The PDK used here is ASAP7 with modified .lib files: the timing, capacitance and power values were changed, while the .lef, .gds and wire RC files are unchanged. All results below are for the modified .lib, and differ from what the original PDK gives.

<file path="src/rtl/ascon_pkg.sv">
// Shared Ascon types and constants for the AEAD ingress/egress buffers.
package ascon_pkg;

    typedef enum logic {
        FILL = 1'b0,
        HOLD = 1'b1
    } ascon_ibuf_state_t;

    localparam logic [7:0] ASCON_PAD_BYTE  = 8'h01;
    localparam int         ASCON_RATE_BITS = 128;

endpackage

</file>
<file path="src/rtl/ascon_pad_insert.sv">
// Masks message bytes at or above the total byte count and inserts the Ascon 0x01 pad byte.
module ascon_pad_insert
    import ascon_pkg::*;
#(
    parameter int BLOCK_WIDTH = ASCON_RATE_BITS
) (
    input  logic [BLOCK_WIDTH-1:0]               raw_block,
    input  logic [$clog2(BLOCK_WIDTH/8+1)-1:0]   total_bytes,
    output logic [BLOCK_WIDTH-1:0]               padded_block
);

    localparam int NUM_BYTES = BLOCK_WIDTH / 8;

    // A full block (total == NUM_BYTES) carries no pad; the caller emits it separately.
    always_comb begin
        padded_block = '0;
        for (int i = 0; i < NUM_BYTES; i++) begin
            if (i < int'(total_bytes)) begin
                padded_block[i*8 +: 8] = raw_block[i*8 +: 8];
            end else if (i == int'(total_bytes)) begin
                padded_block[i*8 +: 8] = ASCON_PAD_BYTE;
            end
        end
    end

endmodule

</file>
<file path="src/rtl/ascon_input_buffer.sv">
// Gathers bus words into one rate block, pads the final partial block, and offers it to the core.
// Handshake: a block transfers on any posedge where block_valid_o & block_ready_i; writes transfer where wr_en_i & wr_ready_o.
module ascon_input_buffer
    import ascon_pkg::*;
#(
    parameter int WORD_WIDTH  = 32,
    parameter int BLOCK_WIDTH = ASCON_RATE_BITS
) (
    input  logic                                 clk,
    input  logic                                 rst,
    input  logic                                 clear_i,
    input  logic                                 wr_en_i,
    input  logic [WORD_WIDTH-1:0]                wr_data_i,
    input  logic                                 wr_last_i,
    input  logic [$clog2(WORD_WIDTH/8+1)-1:0]    wr_bytes_i,
    output logic                                 wr_ready_o,
    output logic                                 drop_pulse_o,
    output logic [BLOCK_WIDTH-1:0]               block_o,
    output logic [$clog2(BLOCK_WIDTH/8+1)-1:0]   block_bytes_o,
    output logic                                 block_last_o,
    output logic                                 block_valid_o,
    input  logic                                 block_ready_i
);

    localparam int NUM_WORDS = BLOCK_WIDTH / WORD_WIDTH;
    localparam int NUM_BYTES = BLOCK_WIDTH / 8;
    localparam int CNT_W     = $clog2(NUM_WORDS);
    localparam int BYTES_W   = $clog2(NUM_BYTES + 1);
    localparam int WB_W      = $clog2(WORD_WIDTH/8 + 1);

    localparam logic [WB_W-1:0]    WORD_BYTES = WB_W'(WORD_WIDTH/8);
    localparam logic [CNT_W-1:0]   LAST_WORD  = CNT_W'(NUM_WORDS-1);
    localparam logic [BYTES_W-1:0] FULL_BYTES = BYTES_W'(NUM_BYTES);

    ascon_ibuf_state_t  state;
    logic [CNT_W-1:0]   cnt;
    logic               pad_pending;

    logic [WB_W-1:0]        bytes_sat;
    logic [BYTES_W-1:0]     total_bytes;
    logic [BLOCK_WIDTH-1:0] raw_block;
    logic [BLOCK_WIDTH-1:0] padded_block;

    assign wr_ready_o    = (state == FILL);
    assign block_valid_o = (state == HOLD);

    always_comb begin
        bytes_sat   = (wr_bytes_i > WORD_BYTES) ? WORD_BYTES : wr_bytes_i;
        total_bytes = block_bytes_o + BYTES_W'(bytes_sat);
        raw_block   = block_o;
        for (int w = 0; w < NUM_WORDS; w++) begin
            if (cnt == CNT_W'(w)) begin
                raw_block[w*WORD_WIDTH +: WORD_WIDTH] = wr_data_i;
            end
        end
    end

    ascon_pad_insert #(
        .BLOCK_WIDTH (BLOCK_WIDTH)
    ) u_pad_insert (
        .raw_block    (raw_block),
        .total_bytes  (total_bytes),
        .padded_block (padded_block)
    );

    always_ff @(posedge clk) begin
        drop_pulse_o <= 1'b0;
        if (rst || clear_i) begin
            state         <= FILL;
            cnt           <= '0;
            pad_pending   <= 1'b0;
            block_o       <= '0;
            block_bytes_o <= '0;
            block_last_o  <= 1'b0;
        end else begin
            case (state)
                FILL: begin
                    if (wr_en_i && !wr_last_i) begin
                        block_o       <= raw_block;
                        block_bytes_o <= block_bytes_o + BYTES_W'(WORD_BYTES);
                        if (cnt == LAST_WORD) begin
                            state        <= HOLD;
                            block_last_o <= 1'b0;
                            cnt          <= '0;
                        end else begin
                            cnt <= cnt + 1'b1;
                        end
                    end else if (wr_en_i) begin
                        block_o       <= padded_block;
                        block_bytes_o <= total_bytes;
                        block_last_o  <= (total_bytes != FULL_BYTES);
                        pad_pending   <= (total_bytes == FULL_BYTES);
                        cnt           <= '0;
                        state         <= HOLD;
                    end
                end
                HOLD: begin
                    if (wr_en_i) begin
                        drop_pulse_o <= 1'b1;
                    end
                    if (block_ready_i) begin
                        // A message ending exactly on a block boundary needs a pad-only block.
                        if (pad_pending) begin
                            block_o       <= BLOCK_WIDTH'(ASCON_PAD_BYTE);
                            block_bytes_o <= '0;
                            block_last_o  <= 1'b1;
                            pad_pending   <= 1'b0;
                        end else begin
                            state         <= FILL;
                            cnt           <= '0;
                            block_o       <= '0;
                            block_bytes_o <= '0;
                            block_last_o  <= 1'b0;
                        end
                    end
                end
                default: state <= FILL;
            endcase
        end
    end

endmodule

</file>
<file path="config.mk">
export PLATFORM = asap7
export DESIGN_NAME = ascon_input_buffer
export DESIGN_NICKNAME = d
export VERILOG_FILES = /design/src/rtl/ascon_pkg.sv /design/src/rtl/ascon_pad_insert.sv /design/src/rtl/ascon_input_buffer.sv
export SDC_FILE = /design/constraint.sdc
export NUM_CORES = 1
export LEC_CHECK = 0
export BUFFER_PORTS_ARGS = -buffer_cell BUFx4_ASAP7_75t_R
export CELL_PAD_IN_SITES_DETAIL_PLACEMENT = 0
export CELL_PAD_IN_SITES_GLOBAL_PLACEMENT = 1
export CORE_MARGIN = 2.5
export CORE_UTILIZATION = 25
export CORNER = TC
export CTS_CLUSTER_SIZE = 8
export DETAILED_ROUTE_END_ITERATION = 8
export GPL_ROUTABILITY_DRIVEN = 0
export PLACE_DENSITY_LB_ADDON = 0.1
export SLEW_MARGIN = 20
export SYNTH_ARGS = -nofsm -noshare
export SYNTH_HDL_FRONTEND = slang
export SYNTH_SLANG_ARGS = --single-unit
export TC_NLDM_LIB_FILES = /design/modified/asap7sc7p5t_AO_RVT_TT_nldm_211120.lib /design/modified/asap7sc7p5t_INVBUF_RVT_TT_nldm_220122.lib /design/modified/asap7sc7p5t_OA_RVT_TT_nldm_211120.lib /design/modified/asap7sc7p5t_SIMPLE_RVT_TT_nldm_211120.lib /design/modified/asap7sc7p5t_SEQ_RVT_TT_nldm_220123.lib
</file>
<file path="constraint.sdc">
# times in ps, capacitances in fF
create_clock -name clk -period 1080 [get_ports clk]
set_input_delay 108 -clock clk [delete_from_list [all_inputs] [get_ports clk]]
set_output_delay 108 -clock clk [all_outputs]
set_load 10 [all_outputs]
</file>
<file path="asap7_excerpts/config.mk">
# Excerpt of asap7/config.mk
# The design's config.mk overrides what is set with ?=.
export DONT_USE_CELLS          = *x1p*_ASAP7* *xp*_ASAP7*
export DONT_USE_CELLS          += SDF* ICG*
export IO_PLACER_H             ?= M4
export IO_PLACER_V             ?= M5
export PLACE_DENSITY ?= 0.60
export MIN_ROUTING_LAYER       ?= M2
export MIN_CLK_ROUTING_LAYER   ?= M4
export MAX_ROUTING_LAYER       ?= M7
</file>
<file path="asap7_excerpts/tech.lef">
# Excerpt of asap7/lef/asap7_tech_1x_201209.lef
LAYER M1
  TYPE ROUTING ;
  DIRECTION VERTICAL ;
  PITCH 0.036 ;
  WIDTH 0.018 ;
END M1
LAYER M2
  TYPE ROUTING ;
  DIRECTION HORIZONTAL ;
  WIDTH 0.018 ;
  PITCH 0.045 0.036 ;
END M2
LAYER M3
  TYPE ROUTING ;
  DIRECTION VERTICAL ;
  PITCH 0.036 ;
  WIDTH 0.018 ;
END M3
LAYER M4
  TYPE ROUTING ;
  DIRECTION HORIZONTAL ;
  PITCH 0.048 ;
  WIDTH 0.024 ;
END M4
LAYER M5
  TYPE ROUTING ;
  DIRECTION VERTICAL ;
  PITCH 0.048 ;
  WIDTH 0.024 ;
END M5
LAYER M6
  TYPE ROUTING ;
  DIRECTION HORIZONTAL ;
  PITCH 0.064 ;
  WIDTH 0.032 ;
END M6
LAYER M7
  TYPE ROUTING ;
  DIRECTION VERTICAL ;
  PITCH 0.064 ;
  WIDTH 0.032 ;
  TYPE ROUTING ;
  DIRECTION VERTICAL ;
END M7
# Excerpt of asap7/lef/asap7sc7p5t_28_R_1x_220121a.lef
SITE asap7sc7p5t
  CLASS CORE ;
  SIZE 0.054 BY 0.270 ;
END asap7sc7p5t
</file>
<file path="asap7_excerpts/setRC.tcl">
# Excerpt of asap7/setRC.tcl
# Resistance in kohm and capacitance in fF, per um of wire. Final timing uses extracted values instead.
set_layer_rc -layer M2 -resistance 4.62311E-02 -capacitance 1.84542E-01
set_layer_rc -layer M3 -resistance 3.63251E-02 -capacitance 1.53955E-01
set_layer_rc -layer M4 -resistance 2.03083E-02 -capacitance 1.89434E-01
set_layer_rc -layer M5 -resistance 1.93005E-02 -capacitance 1.71593E-01
set_layer_rc -layer M6 -resistance 1.18619E-02 -capacitance 1.76146E-01
set_layer_rc -layer M7 -resistance 1.25311E-02 -capacitance 1.47030E-01
set_wire_rc -signal -resistance 3.23151E-02 -capacitance 1.73323E-01
set_wire_rc -clock -resistance 5.13971E-02 -capacitance 1.44549E-01
</file>
<file path="asap7_excerpts/modified/cells.lib">
/* Modified .lib (not the original ASAP7 values) */
/* An excerpt, not the whole library; the values are the modified ones that the flow read. Cells:
   for some kinds of gate, the type with the most total area after synthesis of the first run. Some
   cells of the worst setup path after synthesis of the first run are included. Some of that path's
   arcs have their delay table, with only the index points near the path's slews and loads. Where
   several tables fit an arc's edges, the slowest sets its delay; tables that set no delay on this
   path are left out. The other tables are samples, cut to their first index points. Units and
   nominal conditions, the same in each file, are given once. Other cells, attributes and tables are
   omitted. */
/* /design/modified/asap7sc7p5t_AO_RVT_TT_nldm_211120.lib (modified) */
library (asap7sc7p5t_AO_RVT_TT_nldm_211120) {
  delay_model : table_lookup;
  capacitive_load_unit (1,ff);
  leakage_power_unit : "1pW";
  time_unit : "1ps";
  voltage_unit : "1V";
  input_threshold_pct_fall : 50;
  input_threshold_pct_rise : 50;
  nom_voltage : 0.7;
  output_threshold_pct_fall : 50;
  output_threshold_pct_rise : 50;
  slew_lower_threshold_pct_fall : 10;
  slew_lower_threshold_pct_rise : 10;
  slew_upper_threshold_pct_fall : 90;
  slew_upper_threshold_pct_rise : 90;
  lu_table_template (delay_template_7x7_x1) {
    variable_1 : input_net_transition;
    variable_2 : total_output_net_capacitance;
  }
  power_lut_template (power_template_7x7_x1) {
    variable_1 : input_transition_time;
    variable_2 : total_output_net_capacitance;
  }
  cell (AO32x1_ASAP7_75t_R) {
    area : 0.11664;
    leakage_power () {
      value : 149.874;
    }
    pin (Y) {
      direction : output;
      function : "(A1 * A2 * A3) + (B1 * B2)";
      internal_power () {
        related_pin : "B2";
        when : "(!A1 * !A2 * !A3 * B1)";
        rise_power (power_template_7x7_x1) {
          index_1 ("5, 10, 20");
          index_2 ("0.72, 1.44, 2.88");
          values ( \
            "0.0955417, 0.0990069, 0.102577", \
            "0.0931944, 0.0966196, 0.10028", \
            "0.0895924, 0.0921508, 0.0948563" \
          );
        }
      }
    }
    pin (A1) {
      direction : input;
      capacitance : 0.527519;
    }
    pin (A2) {
      direction : input;
      capacitance : 0.437716;
    }
    pin (A3) {
      direction : input;
      capacitance : 0.488593;
    }
    pin (B1) {
      direction : input;
      capacitance : 0.465204;
    }
    pin (B2) {
      direction : input;
      capacitance : 0.42119;
    }
  }
  cell (AOI21x1_ASAP7_75t_R) {
    area : 0.11664;
    pin (Y) {
      direction : output;
      function : "(!A1 * !B) + (!A2 * !B)";
      timing () {
        related_pin : "A2";
        timing_sense : negative_unate;
        timing_type : combinational;
        cell_rise (delay_template_7x7_x1) {
          index_1 ("5, 10, 20");
          index_2 ("0.36, 0.72, 1.44");
          values ( \
            "8.19913, 9.53566, 12.1667", \
            "9.49065, 10.811, 13.4745", \
            "11.5963, 13.1282, 15.9678" \
          );
        }
      }
    }
    pin (A1) {
      direction : input;
      capacitance : 1.16815;
    }
    pin (A2) {
      direction : input;
      capacitance : 1.01145;
    }
    pin (B) {
      direction : input;
      capacitance : 1.19109;
    }
  }
}
/* /design/modified/asap7sc7p5t_INVBUF_RVT_TT_nldm_220122.lib (modified) */
library (asap7sc7p5t_INVBUF_RVT_TT_nldm_211120) {
  lu_table_template (delay_template_7x7_x1) {
    variable_1 : input_net_transition;
    variable_2 : total_output_net_capacitance;
  }
  power_lut_template (power_template_7x7_x1) {
    variable_1 : input_transition_time;
    variable_2 : total_output_net_capacitance;
  }
  cell (BUFx2_ASAP7_75t_R) {
    area : 0.0729;
    leakage_power () {
      value : 193.725;
    }
    pin (Y) {
      direction : output;
      function : "A";
    }
    pin (A) {
      direction : input;
      capacitance : 0.416738;
    }
  }
  cell (BUFx6f_ASAP7_75t_R) {
    area : 0.1458;
    pin (Y) {
      direction : output;
      function : "A";
      timing () {
        related_pin : "A";
        timing_sense : positive_unate;
        timing_type : combinational;
        cell_rise (delay_template_7x7_x1) {
          index_1 ("5, 10");
          index_2 ("2.88, 5.76, 11.52");
          values ( \
            "13.5138, 15.7416, 19.6539", \
            "15.1063, 17.3295, 21.2474" \
          );
        }
      }
    }
    pin (A) {
      direction : input;
      capacitance : 0.938239;
    }
  }
  cell (INVx1_ASAP7_75t_R) {
    area : 0.04374;
    leakage_power () {
      value : 67.018;
    }
    pin (Y) {
      direction : output;
      function : "!A";
      internal_power () {
        related_pin : "A";
        rise_power (power_template_7x7_x1) {
          index_1 ("5, 10, 20");
          index_2 ("0.72, 1.44, 2.88");
          values ( \
            "0.0826717, 0.0848348, 0.0862961", \
            "0.0790412, 0.0810818, 0.0817068", \
            "0.0777682, 0.0790582, 0.0816224" \
          );
        }
      }
    }
    pin (A) {
      direction : input;
      capacitance : 0.694319;
    }
  }
  cell (INVx2_ASAP7_75t_R) {
    area : 0.05832;
    pin (Y) {
      direction : output;
      function : "!A";
      timing () {
        related_pin : "A";
        timing_sense : negative_unate;
        timing_type : combinational;
        cell_fall (delay_template_7x7_x1) {
          index_1 ("10, 20, 40");
          index_2 ("1.44, 2.88, 5.76");
          values ( \
            "5.99398, 8.06828, 11.8975", \
            "7.86797, 10.6415, 14.8475", \
            "10.3318, 14.1653, 19.8698" \
          );
        }
      }
    }
    pin (A) {
      direction : input;
      capacitance : 1.33595;
    }
  }
}
/* /design/modified/asap7sc7p5t_OA_RVT_TT_nldm_211120.lib (modified) */
library (asap7sc7p5t_OA_RVT_TT_nldm_211120) {
  lu_table_template (delay_template_7x7_x1) {
    variable_1 : input_net_transition;
    variable_2 : total_output_net_capacitance;
  }
  cell (OA211x2_ASAP7_75t_R) {
    area : 0.11664;
    pin (Y) {
      direction : output;
      function : "(A1 * B * C) + (A2 * B * C)";
      timing () {
        related_pin : "B";
        timing_sense : positive_unate;
        timing_type : combinational;
        when : "(A1 * A2 * C)";
        cell_fall (delay_template_7x7_x1) {
          index_1 ("20, 40");
          index_2 ("1.44, 2.88");
          values ( \
            "48.163, 52.9908", \
            "57.2734, 62.0374" \
          );
        }
      }
    }
    pin (A1) {
      direction : input;
      capacitance : 0.385593;
    }
    pin (A2) {
      direction : input;
      capacitance : 0.408357;
    }
    pin (B) {
      direction : input;
      capacitance : 0.311111;
    }
    pin (C) {
      direction : input;
      capacitance : 0.319519;
    }
  }
  cell (OA21x2_ASAP7_75t_R) {
    area : 0.10206;
    leakage_power () {
      value : 179.6;
    }
    pin (Y) {
      direction : output;
      function : "(A1 * B) + (A2 * B)";
    }
    pin (A1) {
      direction : input;
      capacitance : 0.4382;
    }
    pin (A2) {
      direction : input;
      capacitance : 0.462064;
    }
    pin (B) {
      direction : input;
      capacitance : 0.452397;
    }
  }
}
/* /design/modified/asap7sc7p5t_SIMPLE_RVT_TT_nldm_211120.lib (modified) */
library (asap7sc7p5t_SIMPLE_RVT_TT_nldm_211120) {
  lu_table_template (delay_template_7x7_x1) {
    variable_1 : input_net_transition;
    variable_2 : total_output_net_capacitance;
  }
  cell (AND2x2_ASAP7_75t_R) {
    area : 0.08748;
    leakage_power () {
      value : 142.297;
    }
    pin (Y) {
      direction : output;
      function : "(A * B)";
    }
    pin (A) {
      direction : input;
      capacitance : 0.579991;
    }
    pin (B) {
      direction : input;
      capacitance : 0.631586;
    }
  }
  cell (AND4x1_ASAP7_75t_R) {
    area : 0.10206;
    pin (Y) {
      direction : output;
      function : "(A * B * C * D)";
      timing () {
        related_pin : "B";
        timing_sense : positive_unate;
        timing_type : combinational;
        cell_rise (delay_template_7x7_x1) {
          index_1 ("20, 40");
          index_2 ("0.72, 1.44, 2.88");
          values ( \
            "24.9967, 28.3127, 33.8902", \
            "28.5083, 31.8634, 37.3498" \
          );
        }
      }
    }
    pin (A) {
      direction : input;
      capacitance : 0.713544;
    }
    pin (B) {
      direction : input;
      capacitance : 0.663025;
    }
    pin (C) {
      direction : input;
      capacitance : 0.659165;
    }
    pin (D) {
      direction : input;
      capacitance : 0.681335;
    }
  }
  cell (FAx1_ASAP7_75t_R) {
    area : 0.20412;
    leakage_power () {
      value : 180.361;
    }
    pin (CON) {
      direction : output;
      function : "(!A * !B) + (!A * !CI) + (!B * !CI)";
    }
    pin (SN) {
      direction : output;
      function : "(A * B * !CI) + (A * !B * CI) + (!A * B * CI) + (!A * !B * !CI)";
      timing () {
        related_pin : "CI";
        timing_sense : positive_unate;
        timing_type : combinational;
        when : "(!A * B)";
        cell_fall (delay_template_7x7_x1) {
          index_1 ("5, 10, 20");
          index_2 ("1.44, 2.88");
          values ( \
            "56.0504, 86.0585", \
            "57.5179, 87.6939", \
            "60.7147, 91.2965" \
          );
        }
      }
    }
    pin (A) {
      direction : input;
      capacitance : 2.101;
    }
    pin (B) {
      direction : input;
      capacitance : 2.29622;
    }
    pin (CI) {
      direction : input;
      capacitance : 1.71863;
    }
  }
  cell (NAND2x1_ASAP7_75t_R) {
    area : 0.08748;
    leakage_power () {
      value : 98.5343;
    }
    pin (Y) {
      direction : output;
      function : "(!A) + (!B)";
    }
    pin (A) {
      direction : input;
      capacitance : 0.821852;
    }
    pin (B) {
      direction : input;
      capacitance : 0.821975;
    }
  }
  cell (NAND3x1_ASAP7_75t_R) {
    area : 0.16038;
    pin (Y) {
      direction : output;
      function : "(!A) + (!B) + (!C)";
      timing () {
        related_pin : "C";
        timing_sense : negative_unate;
        timing_type : combinational;
        cell_fall (delay_template_7x7_x1) {
          index_1 ("10, 20");
          index_2 ("1.44, 2.88");
          values ( \
            "12.0212, 15.9936", \
            "13.876, 18.0007" \
          );
        }
      }
    }
    pin (A) {
      direction : input;
      capacitance : 1.07367;
    }
    pin (B) {
      direction : input;
      capacitance : 1.04607;
    }
    pin (C) {
      direction : input;
      capacitance : 1.00264;
    }
  }
  cell (NOR2x1_ASAP7_75t_R) {
    area : 0.08748;
    leakage_power () {
      value : 75.4978;
    }
    pin (Y) {
      direction : output;
      function : "(!A * !B)";
      timing () {
        related_pin : "A";
        timing_sense : negative_unate;
        timing_type : combinational;
        cell_rise (delay_template_7x7_x1) {
          index_1 ("5, 10, 20");
          index_2 ("0.72, 1.44");
          values ( \
            "13.2945, 17.3134", \
            "15.4483, 19.4989", \
            "18.8679, 23.3752" \
          );
        }
      }
    }
    pin (A) {
      direction : input;
      capacitance : 0.921251;
    }
    pin (B) {
      direction : input;
      capacitance : 0.935806;
    }
  }
  cell (OR2x2_ASAP7_75t_R) {
    area : 0.08748;
    leakage_power () {
      value : 154.692;
    }
    pin (Y) {
      direction : output;
      function : "(A) + (B)";
    }
    pin (A) {
      direction : input;
      capacitance : 0.450978;
    }
    pin (B) {
      direction : input;
      capacitance : 0.46348;
    }
  }
  cell (OR4x1_ASAP7_75t_R) {
    area : 0.10206;
    pin (Y) {
      direction : output;
      function : "(A) + (B) + (C) + (D)";
      timing () {
        related_pin : "C";
        timing_sense : positive_unate;
        timing_type : combinational;
        cell_fall (delay_template_7x7_x1) {
          index_1 ("5, 10, 20, 40");
          index_2 ("0.72, 1.44");
          values ( \
            "33.0953, 36.834", \
            "34.0603, 37.8054", \
            "35.9202, 39.6792", \
            "39.4698, 43.2168" \
          );
        }
      }
    }
    pin (A) {
      direction : input;
      capacitance : 0.530596;
    }
    pin (B) {
      direction : input;
      capacitance : 0.491151;
    }
    pin (C) {
      direction : input;
      capacitance : 0.487522;
    }
    pin (D) {
      direction : input;
      capacitance : 0.504836;
    }
  }
  cell (XNOR2x2_ASAP7_75t_R) {
    area : 0.16038;
    leakage_power () {
      value : 250.729;
    }
    pin (Y) {
      direction : output;
      function : "(A * B) + (!A * !B)";
      timing () {
        related_pin : "A";
        timing_sense : positive_unate;
        timing_type : combinational;
        when : "B";
        cell_rise (delay_template_7x7_x1) {
          index_1 ("5, 10, 20");
          index_2 ("1.44, 2.88, 5.76");
          values ( \
            "20.1097, 23.5035, 29.3317", \
            "21.17, 24.5633, 30.3927", \
            "23.2345, 26.6166, 32.4243" \
          );
        }
      }
    }
    pin (A) {
      direction : input;
      capacitance : 0.962928;
    }
    pin (B) {
      direction : input;
      capacitance : 0.930945;
    }
  }
}
/* /design/modified/asap7sc7p5t_SEQ_RVT_TT_nldm_220123.lib (modified) */
library (asap7sc7p5t_SEQ_RVT_TT_nldm_220123) {
  lu_table_template (delay_template_7x7) {
    variable_1 : input_net_transition;
    variable_2 : total_output_net_capacitance;
  }
  power_lut_template (passive_power_template_7x1) {
    variable_1 : input_transition_time;
  }
  cell (DFFHQNx1_ASAP7_75t_R) {
    area : 0.2916;
    leakage_power () {
      value : 337.713;
    }
    pin (QN) {
      direction : output;
      function : "IQN";
      timing () {
        related_pin : "CLK";
        timing_sense : non_unate;
        timing_type : rising_edge;
        cell_rise (delay_template_7x7) {
          index_1 ("5, 10");
          index_2 ("0.72, 1.44");
          values ( \
            "66.1087, 72.9795", \
            "68.5419, 75.4205" \
          );
        }
      }
    }
    pin (CLK) {
      direction : input;
      capacitance : 0.43201;
      internal_power () {
        when : "(!D * !QN)";
        fall_power (passive_power_template_7x1) {
          index_1 ("5, 10");
          values ( \
            "0.390209, 0.387875" \
          );
        }
      }
    }
    pin (D) {
      direction : input;
      capacitance : 0.508528;
    }
    ff (IQN,IQNN) {
      clocked_on : "CLK";
      next_state : "!D";
    }
  }
}
</file>
The following results are with the modified .lib, not the original.
# The excerpt's cells in the synthesized netlist of the first run
[synth_cells_by_type]
columns = ["cell_type", "n", "area_um2"]
rows = [
  ["DFFHQNx1", 139, 40.532],
  ["AO32x1", 101, 11.781],
  ["INVx1", 141, 6.167],
  ["AND2x2", 51, 4.461],
  ["OA21x2", 38, 3.878],
  ["BUFx2", 36, 2.624],
  ["NOR2x1", 28, 2.449],
  ["NAND2x1", 24, 2.100],
  ["OA211x2", 15, 1.750],
  ["AND4x1", 17, 1.735],
  ["AOI21x1", 9, 1.050],
  ["BUFx6f", 7, 1.021],
  ["OR2x2", 10, 0.875],
  ["NAND3x1", 2, 0.321],
  ["XNOR2x2", 2, 0.321],
  ["OR4x1", 3, 0.306],
  ["FAx1", 1, 0.204],
  ["INVx2", 3, 0.175],
  ["types not in the excerpt (28)", 119, 13.122],
  ["all cells", 746, 94.872],
]

# Worst setup path after synthesis of the first run, arc by arc
# OpenSTA, ideal clock, no wires.
[synth_launch]
path_type = "input -> register"
input_arrival_ps = 108.0
[synth_path_arcs]
columns = ["cell_type", "arc", "edges", "input_transition_ps", "fanout", "load_cap_fF", "cell_delay_ps", "t_out_ps"]
rows = [
  ["BUFx6f", "A->Y", "rise->rise", 0.0, 6, 4.82, 13.4, 121.4],
  ["INVx2", "A->Y", "rise->fall", 10.5, 2, 0.94, 5.4, 126.8],
  ["OR3x1", "C->Y", "fall->fall", 4.9, 1, 0.94, 26.7, 153.5],
  ["BUFx6f", "A->Y", "fall->fall", 13.3, 6, 4.53, 18.5, 172.0],
  ["FAx1", "CI->SN", "fall->fall", 9.1, 4, 2.57, 81.0, 253.0],
  ["INVx1", "A->Y", "fall->rise", 70.7, 5, 2.97, 30.1, 283.1],
  ["AND4x1", "B->Y", "rise->rise", 35.3, 2, 1.68, 32.0, 315.1],
  ["NAND3x1", "C->Y", "rise->fall", 18.8, 5, 2.33, 16.2, 331.3],
  ["OA211x2", "B->Y", "fall->fall", 24.0, 1, 0.49, 46.8, 378.1],
  ["OR4x1", "C->Y", "fall->fall", 14.8, 1, 1.01, 36.5, 414.6],
  ["AOI21x1", "A2->Y", "fall->rise", 14.9, 1, 0.51, 11.1, 425.7],
]
[synth_path_end]
t_arrival_ps = 425.7
required_ps = 1050.1
setup_slack_ps = 624.4

The following results are with the modified .lib, not the original.
==> results of run 1 <==
metal layers:
metal / vias up / share of wire
M1: 2925 / -
M2: 4226 / 0.41
M3: 359 / 0.46
M4: 124 / 0.084
M5: 0 / 0.050
M6: 0 / 0
M7: - / 0
worst reg2reg max path, delay by kind of cell, from the launching register on:
family / cells / stage delay (ps)
AOI/OAI and AO/OA: 2 / 62
adders and majority gates: 1 / 131
buffers and inverters: 1 / 43
DFF: 1 / 135
and+or+nand+nor: 3 / 91
worst paths after layout:
path                            slack (ps)              from            to
worst max-delay path                   597  block_bytes_o[1]   block_o[72]
worst min register to register          75       block_o[12]   block_o[12]
worst min-delay path                    56           wr_en_i  drop_pulse_o
worst max register to register         597  block_bytes_o[1]   block_o[72]
cells in the mapped netlist (2+ instances only):
cell type and instances:
AND2x2 51, AND3x1 32, AND4x1 17, AO21x1 39, AO221x1 7, AO22x1 2
AO31x2 2, AO32x1 101, AOI21x1 9, AOI221x1 3, BUFx2 36, BUFx3 2
BUFx6f 7, DFFHQNx1 139, INVx1 141, INVx2 3, NAND2x1 24, NAND3x1 2
NOR2x1 28, OA211x2 15, OA21x2 38, OA31x2 2, OAI21x1 4, OAI22x1 2
OR2x2 10, OR3x1 7, OR4x1 3, XNOR2x2 2
cells in the final DEF, fill, tap and decap left out, drive strengths merged:
cell    instances
AO221           8
NAND3           2
AO211           1
DFFHQN        139
AOI21           9
AND5            1
XNOR2           2
AO32          101
AND3           32
OA21           38
OA211          15
AND2           52
XOR2            2
BUF           205
OR2            10
AOI221          3
OA22            1
FA              1
OR4             3
OR3             7
AND4           17
AO22            3
AO21           40
NAND2          25
AO31            2
AOI211          1
INV           152
OAI22           2
OA31            2
NOR2           29
OAI21           4
OR5             1
through the flow:
stage | setup slack [ps] | util | power, mW | instances | instance area, µm²
after detailed placement | 558 | 0.304 | 0.154 | 1021 | 113
after CTS | 594 | 0.316 | 0.258 | 1051 | 118
after global placement | 560 | 0.304 | 0.155 | 1021 | 113
after global routing | 573 | 0.317 | 0.265 | 1052 | 118
after floorplan | 624 | - | 0.143 | 746 | 94.9
final | 597 | 0.317 | 0.255 | 1052 | 118
registers in the layout, summed over array words and instances (netlist names):
signal,flops
drop_pulse_o,1
cnt,2
pad_pending,1
block_bytes_o,5
block_valid_o,1
block_o,128
block_last_o,1
power by group:
group          leakage [nW]  internal [mW]  switching, mW
sequential             44.8          0.106        0.00121
combinational           106         0.0138         0.0299
clock                  9.47         0.0473         0.0565
total                   161          0.167         0.0877
logic make-up (layout without fill, tap and decap cells):
group | after synthesis | count (layout) | synth area share
AND/OR/NAND/NOR | 179 | 179 | 0.172
AO/OA/AOI/OAI | 230 | 230 | 0.278
XOR/XNOR | 4 | 4 | 0.00692
flip-flops | 139 | 139 | 0.427
buffers and inverters | 193 | 357 | 0.113
adder cells (fa/ha/maj) | 1 | 1 | 0.00215
layout make-up:
class / count / area share
clock buffers: 24 / 0.0364
clock inverters: 6 / 0.00345
inverters: 146 / 0.0555
multi-input cells: 414 / 0.369
flip-flops and latches: 139 / 0.343
well taps: 142 / 0.0350
repair buffers: 181 / 0.158
==> summary.txt, run 1 <==
Worst setup path
  – WP buf/inv: 1
  – R2R cell count: 7
  – Worst path required time: 1131 ps
  – Crit-path max FO: 6
  – Critical Path Stages: 7
  – Biggest cell delay along the critical path: 135 ps
  – Cell Chain, Critical Path: FAx1 > INVx1 > AND4x1 > NAND3x1 > OA211x2 > OR4x1 > AOI21x1
  – Critical Path Sink Type: register
  – Data arrival, critical path: 534 ps
  – Worst path slowest cell: DFFHQNx1
  – CP top delay family: flip-flops
  – Worst setup SP type: register
  – Kind of critical path: register to register

Route
  – Number of nets still failing antenna checks after routing: 0
  – Initial DRT Pass Iterations: 4
  – Vias per inst: 7.26
  – Avg WL per Cell: 3.16 µm
  – Total number of vias: 7634
  – Initial DRC count: 199
  – M3 routed WL: 1530 µm
  – DRC viols: 0
  – M2 WL: 1350 µm
  – Final wirelength: 3330 µm
  – WL M4: 281 µm

Run status
  – Status: completed

Cells and area
  – Nets: 941
  – Synthesis-to-finish area growth: 24.6%
  – Antenna cells: 0
  – Filler cell count: 1834
  – Share of layout cells above drive strength 1: 0.379
  – Footprint of the multi-input gates: 43.6 µm²
  – Register area: 40.5 µm²

Timing
  – Setup skew after layout: 4.37 ps
  – WHS: 55.9 ps
  – Worst-margin pin slew: 171 ps
  – Max Slew Vio Count: 0
  – Final setup viols: 0
  – Slew headroom: 0.465
  – Final Cycle Share: 0.448
  – TNS Setup: 0 ps
  – Final hold violations: 0
  – Fmax: 2070 MHz
  – RSZ-0062 raised after global routing: no
  – Minimum clock period: 483 ps

Clocking
  – CTS sink cnt: 139
  – Htree depth: 4
  – Hold_buf cts: 0
  – Clk buf depth: 2
  – Skew-Pair Late Insertion Delay: 71 ps
  – CTS buffer count: 17
  – Post-CTS setup buffer count: 0
  – Root buffer cell: BUFx4
  – Number of instances resized during post-cts repair: 0
  – TritonCTS clock tree: done
  – Clock-pin slew on the worst setup and hold paths: 14 ps

Global route
  – First-pass GRT wire length: 4660 µm
  – Congestion Overflow GR: 0
  – M2 Resource Use GR: 0.142
  – M3 Usage GRT: 0.126
  – Largest net degree at the start of global routing: 149
  – Vias in the first global route: 6870
  – M4 Track Usage GR: 0.0282
  – GRT Max-Usage Layer: M2
  – GRT Resource Usage Total: 0.0654

Synth
  – Mapped Area: 94.9 µm²
  – Syn Nets: 788
  – Main synth FF type: DFFHQNx1
  – Async SR Flop Fraction: 0
  – Post-Syn Area per Cell: 0.127 µm²
  – Cells after synthesis: 746
  – Area contributors post-synth: DFFHQNx1, AO32x1, INVx1
  – Sequential area share after synthesis: 0.427
  – FF+latch count, synth: 139
  – Top cell type by total area after synthesis: DFFHQNx1
  – Ys Warns: 1
  – Library cells used by synthesis: 46
  – Share of the synthesized area in the top cell type: 0.427

Die
  – Initial Util: 0.255
  – Core area: 373 µm²
  – Die width: 24.5 µm
  – # IOs: 178
  – Die Height: 24.5 µm
  – Placement row count: 71
  – Die ar.: 599 µm²

Placed design
  – Post-DP HPWL: 2530 µm
  – IO buf count: 177

Power and ir drop
  – PD cells: 2160 nW/µm²
  – Lkg Pwr: 161 nW
  – Max IR drop VDD: 630 µV

Job
  – MaxCap Viol Count: 0

Hold path
  – Worst hold path type: input port to register
  – Hold Path Depth: 2
Note: power is estimated with default switching activity, not from simulation.
==> run 2: changes to the inputs <==
==> constraint.sdc (replaced) <==
# times in ps, capacitances in fF
create_clock -name clk -period 440 [get_ports clk]
set_input_delay 44 -clock clk [delete_from_list [all_inputs] [get_ports clk]]
set_output_delay 44 -clock clk [all_outputs]
set_load 10 [all_outputs]
The following results are with the modified .lib, not the original.
==> run 2 against run 1 <==
Effect of this change: sequential share of layout area down 1.1 points; critical path type unchanged; hold slack worse by 48 ps; sequential power rose by 150%; total power rose by 150%; worst setup slack worse by 580 ps; critical endpoint unchanged; largest power group unchanged; clock power grew 140%; routed wire length grew 0.75%; utilization grew 1.0 points.
==> summary.txt, run 2 (synthesized netlist as in run 1, its figures left out) <==
Worst setup path
  – Worst setup SP type: register
  – Data arrival, critical path: 471 ps (-63 ps)
  – Kind of critical path: register to register
  – Critical Path Sink Type: register
  – Crit-path max FO: 5 (-1)
  – Biggest cell delay along the critical path: 97 ps (-38 ps)
  – Worst path slowest cell: FAx1
  – Cell Chain, Critical Path: OR3x1 > FAx1 > INVx1 > AND4x1 > NAND3x1 > OA211x2 > OR4x1 > AOI21x1
  – Worst path required time: 491 ps (-640 ps)

Route
  – Initial DRT Pass Iterations: 4 (unchanged)
  – Final wirelength: 3350 µm (+0.75%)
  – Avg WL per Cell: 3.05 µm (-3.6%)
  – Initial DRC count: 160 (-20%)
  – Number of nets still failing antenna checks after routing: 0 (unchanged)
  – Vias per inst: 7.09 (-2.3%)
  – Total number of vias: 7798 (+2.1%)
  – DRC viols: 0 (unchanged)

Global route
  – Vias in the first global route: 7123 (+3.7%)
  – Largest net degree at the start of global routing: 35 (-77%)
  – First-pass GRT wire length: 4750 µm (+2.1%)
  – GRT Resource Usage Total: 0.0664 (+0.000995)
  – Congestion Overflow GR: 0 (unchanged)

Timing
  – Worst-margin pin slew: 126 ps (-45.3 ps)
  – Fmax: 2380 MHz (+15%)
  – Final hold violations: 0 (unchanged)
  – Slew headroom: 0.606 (+0.141)
  – Max Slew Vio Count: 0 (unchanged)
  – TNS Setup: 0 ps (unchanged)
  – Minimum clock period: 420 ps (-63.5 ps)
  – Final setup viols: 0 (unchanged)
  – Setup skew after layout: 4.40 ps (+0.0300 ps)
  – Final Cycle Share: 0.954 (+0.507)
  – RSZ-0062 raised after global routing: no

Power and ir drop
  – Fraction of power consumed by combinational cells: 0.180 (+0.008)
  – Switching portion of total power: 0.341 (-0.00289)
  – Max IR drop VDD: 1770 µV (+180%)
  – Internal Pwr Total: 414 µW (+150%)
  – Switch Pwr: 214 µW (+140%)
  – Sequential power share: 0.419 (-0.002)
  – Lkg Pwr: 168 nW (+4.4%)
  – PD cells: 5150 nW/µm² (+140%)
  – Clock power share: 0.401 (-0.006)

Cells and area
  – Max reg flops: 128 (unchanged)
  – Antenna cells: 0 (unchanged)
  – Most flops, register: block_o
  – Register area: 40.5 µm² (unchanged)
  – Most frequent cells in the layout: BUFx4, INVx1, DFFHQNx1, AO32x1, AND2x2
  – Most common cell after layout, fill and taps aside: BUFx4
  – Footprint of the multi-input gates: 43.6 µm² (unchanged)
  – Share of layout cells above drive strength 1: 0.410 (+0.0311)
  – Final instance area: 122 µm² (+3.2%)
  – Nets: 989 (+5.1%)
  – Biggest regs: block_o x128, block_bytes_o x5, cnt x2
  – Filler cell count: 1865 (+1.7%)
  – Final non-filler cell total: 1100 (+4.6%)
  – Synthesis-to-finish area growth: 28.6%

Die
  – Placement row count: 71 (unchanged)
  – Die Height: 24.5 µm (unchanged)
  – Die width: 24.5 µm (unchanged)
  – Initial Util: 0.255 (unchanged)
  – # IOs: 178 (unchanged)
  – Core area: 373 µm² (unchanged)
  – Die ar.: 599 µm² (unchanged)

Placed design
  – Placed Area: 115 µm² (+1.7%)
  – Post-DP HPWL: 2650 µm (+4.7%)
  – IO buf count: 177 (unchanged)
  – Cells after DPL: 1040 (+1.9%)

Clocking
  – Root buffer cell: BUFx4
  – Clock-pin slew on the worst setup and hold paths: 14 ps (about the same)
  – Clk buf depth: 2 (unchanged)
  – CTS sink cnt: 139 (unchanged)
  – TritonCTS clock tree: done
  – Skew-Pair Late Insertion Delay: 71 ps (about the same)
  – CTS buffer count: 17 (unchanged)
  – Htree depth: 4 (unchanged)

Job
  – MaxCap Viol Count: 0 (unchanged)

Run status
  – Status: completed

Hold path
  – Worst hold path type: input port to register
-- run 2: cell type report --
type                            count  area share
Clock inverter                      8     0.00394
Clock buffer                       22      0.0347
Timing Repair Buffer              229       0.184
Multi-Input combinational cell    414       0.357
Inverter                          146      0.0538
Tap cell                          142      0.0339
Sequential cell                   139       0.332
-- run 2: routing by layer --
layer  wire, µm  global-route usage  up-vias
M1            -                   -     3020
M2         1380               0.146     4273
M3         1530               0.128      382
M4          272              0.0271      123
M5          165              0.0226        0
M6            0                   0        0
M7            0                   0        -
-- run 2: through the flow --
step                      hold slack, ps  power [mW]   util  setup WS [ps]
final                               8.32       0.628  0.327           20.2
after global routing                2.58       0.654  0.327           7.53
after CTS                           3.73       0.638  0.327           23.5
after detailed placement            69.7       0.381  0.309           17.1
after global placement              69.6       0.382  0.309           18.1
after floorplan                     45.8       0.350      -           19.4
-- run 2: repair_timing --
item / CTS / global route
hold endpoints to repair: 68 / 0
gates resized for setup: 0 / 0
hold buffers: 30 / 0
setup buffers: 0 / 0
-- run 2: worst paths after layout --
check / startpoint / end / slack [ps] / cells after the start
setup reg to reg: block_bytes_o[0] / block_o[72] / 20 / 8
setup / recovery: block_bytes_o[0] / block_o[72] / 20 / 8
hold / removal: wr_en_i / drop_pulse_o / 8 / 3
hold reg to reg: block_o[81] / block_o[81] / 75 / 2
-- run 2: power groups by stage --
stage	Combinational, mW	Sequential [mW]	Clock (mW)
after floorplan	0.0800	0.270	0
after global placement	0.111	0.270	0
after detailed placement	0.111	0.270	0
after CTS	0.114	0.263	0.261
after global routing	0.119	0.263	0.272
final	0.113	0.263	0.252
-- run 2: critical path, delay by kind of cell (launching register included) --
| family | cells | cell delay (ps) |
|---|---|---|
| compound gates | 2 | 60 |
| fa+ha+maj | 1 | 97 |
| buf+inv | 1 | 41 |
| flops | 1 | 72 |
| simple gates | 4 | 128 |
==> run 3: changes to the inputs <==
--- a/config.mk
+++ b/config.mk
@@ -14,6 +14,7 @@
 export CTS_CLUSTER_SIZE = 8
 export DETAILED_ROUTE_END_ITERATION = 8
 export GPL_ROUTABILITY_DRIVEN = 0
+export MAX_ROUTING_LAYER = M5
 export PLACE_DENSITY_LB_ADDON = 0.1
 export SLEW_MARGIN = 20
 export SYNTH_ARGS = -nofsm -noshare
The following results are with the modified .lib, not the original.
==> run 3 against run 2 <==
Effect of this change: worst setup slack got worse by 1.8 ps; sequential power about the same; die area is the same; utilization decreased by 0.070 points; critical endpoint unchanged; largest cell class unchanged; largest power group unchanged.
==> summary.txt, run 3 (synthesized netlist as in run 1, its figures left out) <==
Run status
  – Status: completed

Global route
  – Congestion Overflow GR: 0 (unchanged)
  – Largest net degree at the start of global routing: 54 (+54%)
  – Vias in the first global route: 7169 (+0.65%)
  – First-pass GRT wire length: 4760 µm (+0.25%)
  – GRT Resource Usage Total: 0.0868 (+0.0204)

Placed design
  – Placed Area: 115 µm² (-0.28%)
  – Post-DP HPWL: 2630 µm (-0.58%)
  – Pre-CTS setup slack: 15.4 ps (-1.68 ps)
  – IO buf count: 177 (unchanged)

Route
  – DRC viols: 0 (unchanged)
  – Total number of vias: 7926 (+1.6%)
  – Number of nets still failing antenna checks after routing: 0 (unchanged)
  – Avg WL per Cell: 3.07 µm (+0.69%)
  – Initial DRC count: 208 (+30%)
  – Initial DRT Pass Iterations: 3 (-1)
  – Vias per inst: 7.21 (+1.6%)
  – Final wirelength: 3370 µm (+0.69%)

Die
  – Die Height: 24.5 µm (unchanged)
  – Core area: 373 µm² (unchanged)
  – Die ar.: 599 µm² (unchanged)
  – Initial Util: 0.255 (unchanged)
  – Die width: 24.5 µm (unchanged)
  – Placement row count: 71 (unchanged)
  – # IOs: 178 (unchanged)

Cells and area
  – Register area: 40.5 µm² (unchanged)
  – Filler cell count: 1880 (+0.80%)
  – Footprint of the multi-input gates: 43.6 µm² (unchanged)
  – Nets: 988 (-0.10%)
  – Most flops, register: block_o
  – Max reg flops: 128 (unchanged)
  – Biggest regs: block_o x128, block_bytes_o x5, cnt x2
  – Share of layout cells above drive strength 1: 0.410 (unchanged)
  – Most frequent cells in the layout: BUFx4, INVx1, DFFHQNx1, AO32x1, AND2x2
  – Synthesis-to-finish area growth: 28.3%
  – Antenna cells: 0 (unchanged)
  – Final instance area: 122 µm² (-0.22%)
  – Most common cell after layout, fill and taps aside: BUFx4

Clocking
  – Htree depth: 4 (unchanged)
  – CTS buffer count: 17 (unchanged)
  – Number of instances resized during post-cts repair: 0 (unchanged)
  – TritonCTS clock tree: done
  – Root buffer cell: BUFx4
  – Clk buf depth: 2 (unchanged)
  – Skew-Pair Late Insertion Delay: 71 ps (about the same)
  – Clock-pin slew on the worst setup and hold paths: 14 ps (about the same)
  – CTS sink cnt: 139 (unchanged)

Worst setup path
  – Kind of critical path: register to register
  – FF-to-FF End: block_o[72]
  – Cell Chain, Critical Path: OR3x1 > FAx1 > INVx1 > AND4x1 > NAND3x1 > OA211x2 > OR4x1 > AOI21x1
  – Data arrival, critical path: 472 ps (about the same)
  – Worst setup SP type: register
  – RR Startpoint: block_bytes_o[0]
  – Flop2flop setup slack: 18 ps (-2 ps)
  – Worst path slowest cell: FAx1
  – Biggest cell delay along the critical path: 96 ps (about the same)
  – R2R cell count: 8 (unchanged)
  – Critical Path Sink Type: register
  – Worst path required time: 491 ps (about the same)
  – Crit-path max FO: 5 (unchanged)

Timing
  – Final setup viols: 0 (unchanged)
  – Slew headroom: 0.618 (+0.0119)
  – TNS Setup: 0 ps (unchanged)
  – Final Cycle Share: 0.958 (+0.00399)
  – Minimum clock period: 422 ps (+1.76 ps)
  – PnR worst setup slack: 18.4 ps (-1.76 ps)
  – Setup skew after layout: 4.53 ps (+0.130 ps)
  – Worst-margin pin slew: 122 ps (-3.81 ps)
  – WHS: 8.90 ps (+0.586 ps)
  – Final hold violations: 0 (unchanged)
  – Fmax: 2370 MHz (-0.42%)
  – RSZ-0062 raised after global routing: no
  – Max Slew Vio Count: 0 (unchanged)

Job
  – MaxCap Viol Count: 0 (unchanged)

Power and ir drop
  – Lkg Pwr: 167 nW (-0.50%)
  – Max IR drop VDD: 1580 µV (-10%)
  – PD cells: 5170 nW/µm² (+0.46%)

Hold path
  – Hold EP: drop_pulse_o
  – Min-Delay Startpoint: wr_en_i
  – Worst hold path type: input port to register
  – Hold Path Depth: 3 (unchanged)
[run 3: metrics by stage]
stage / instances / util / power, mW
global placement: 1039 / 0.308 / 0.381
floorplan: 746 / - / 0.350
CTS: 1100 / 0.327 / 0.638
finish: 1100 / 0.327 / 0.630
global route: 1100 / 0.327 / 0.655
detailed placement: 1039 / 0.308 / 0.381
[run 3: per-layer routing]
layer  vias up  GRT usage  wire length (µm)  share of wire
M5           0     0.0236               175          0.052
M6           0          -                 0              0
M3         385      0.127              1520           0.45
M4         117     0.0228               234          0.069
M1        3020          -                 -              -
M2        4404      0.153              1440           0.43
M7           -          -                 0              0
[run 3: where the power goes]
part / internal, mW / leakage [nW] / switching [mW] / total (mW)
clock network: 0.117 / 9.53 / 0.137 / 0.254
registers: 0.261 / 44.8 / 0.00253 / 0.263
logic: 0.0366 / 112 / 0.0756 / 0.112
[run 3: final cells by class]
cell class / count / share of cell area
Inverter: 146 / 0.0539
Timing Repair Buffer: 228 / 0.182
Tap cell: 142 / 0.0340
Clock inverter: 8 / 0.00395
Clock buffer: 23 / 0.0352
Multi-Input combinational cell: 414 / 0.358
Sequential cell: 139 / 0.333
[run 3: timing repair]
| item | CTS | global route |
|---|---|---|
| setup buffers | 0 | 0 |
| hold buffers | 30 | 0 |
| hold endpoints to repair | 68 | 0 |
[run 3: worst max-delay path by stage]
stage                     startpoint           to  slack, ps  depth (start not counted)
CTS                 block_bytes_o[0]  block_o[72]         20                          8
detailed placement     wr_bytes_i[2]  block_o[72]         15                          9
global route        block_bytes_o[0]  block_o[72]          1                          8
floorplan           block_bytes_o[0]  block_o[72]         19                          9
finish              block_bytes_o[0]  block_o[72]         18                          8
global placement       wr_bytes_i[2]  block_o[72]         20                          9
[run 3: critical path, delay by kind of cell (launching register included)]
family          cells  cell delay, ps
fa+ha+maj           1              96
compound gates      2              60
flops               1              73
buf+inv             1              42
simple gates        4             128
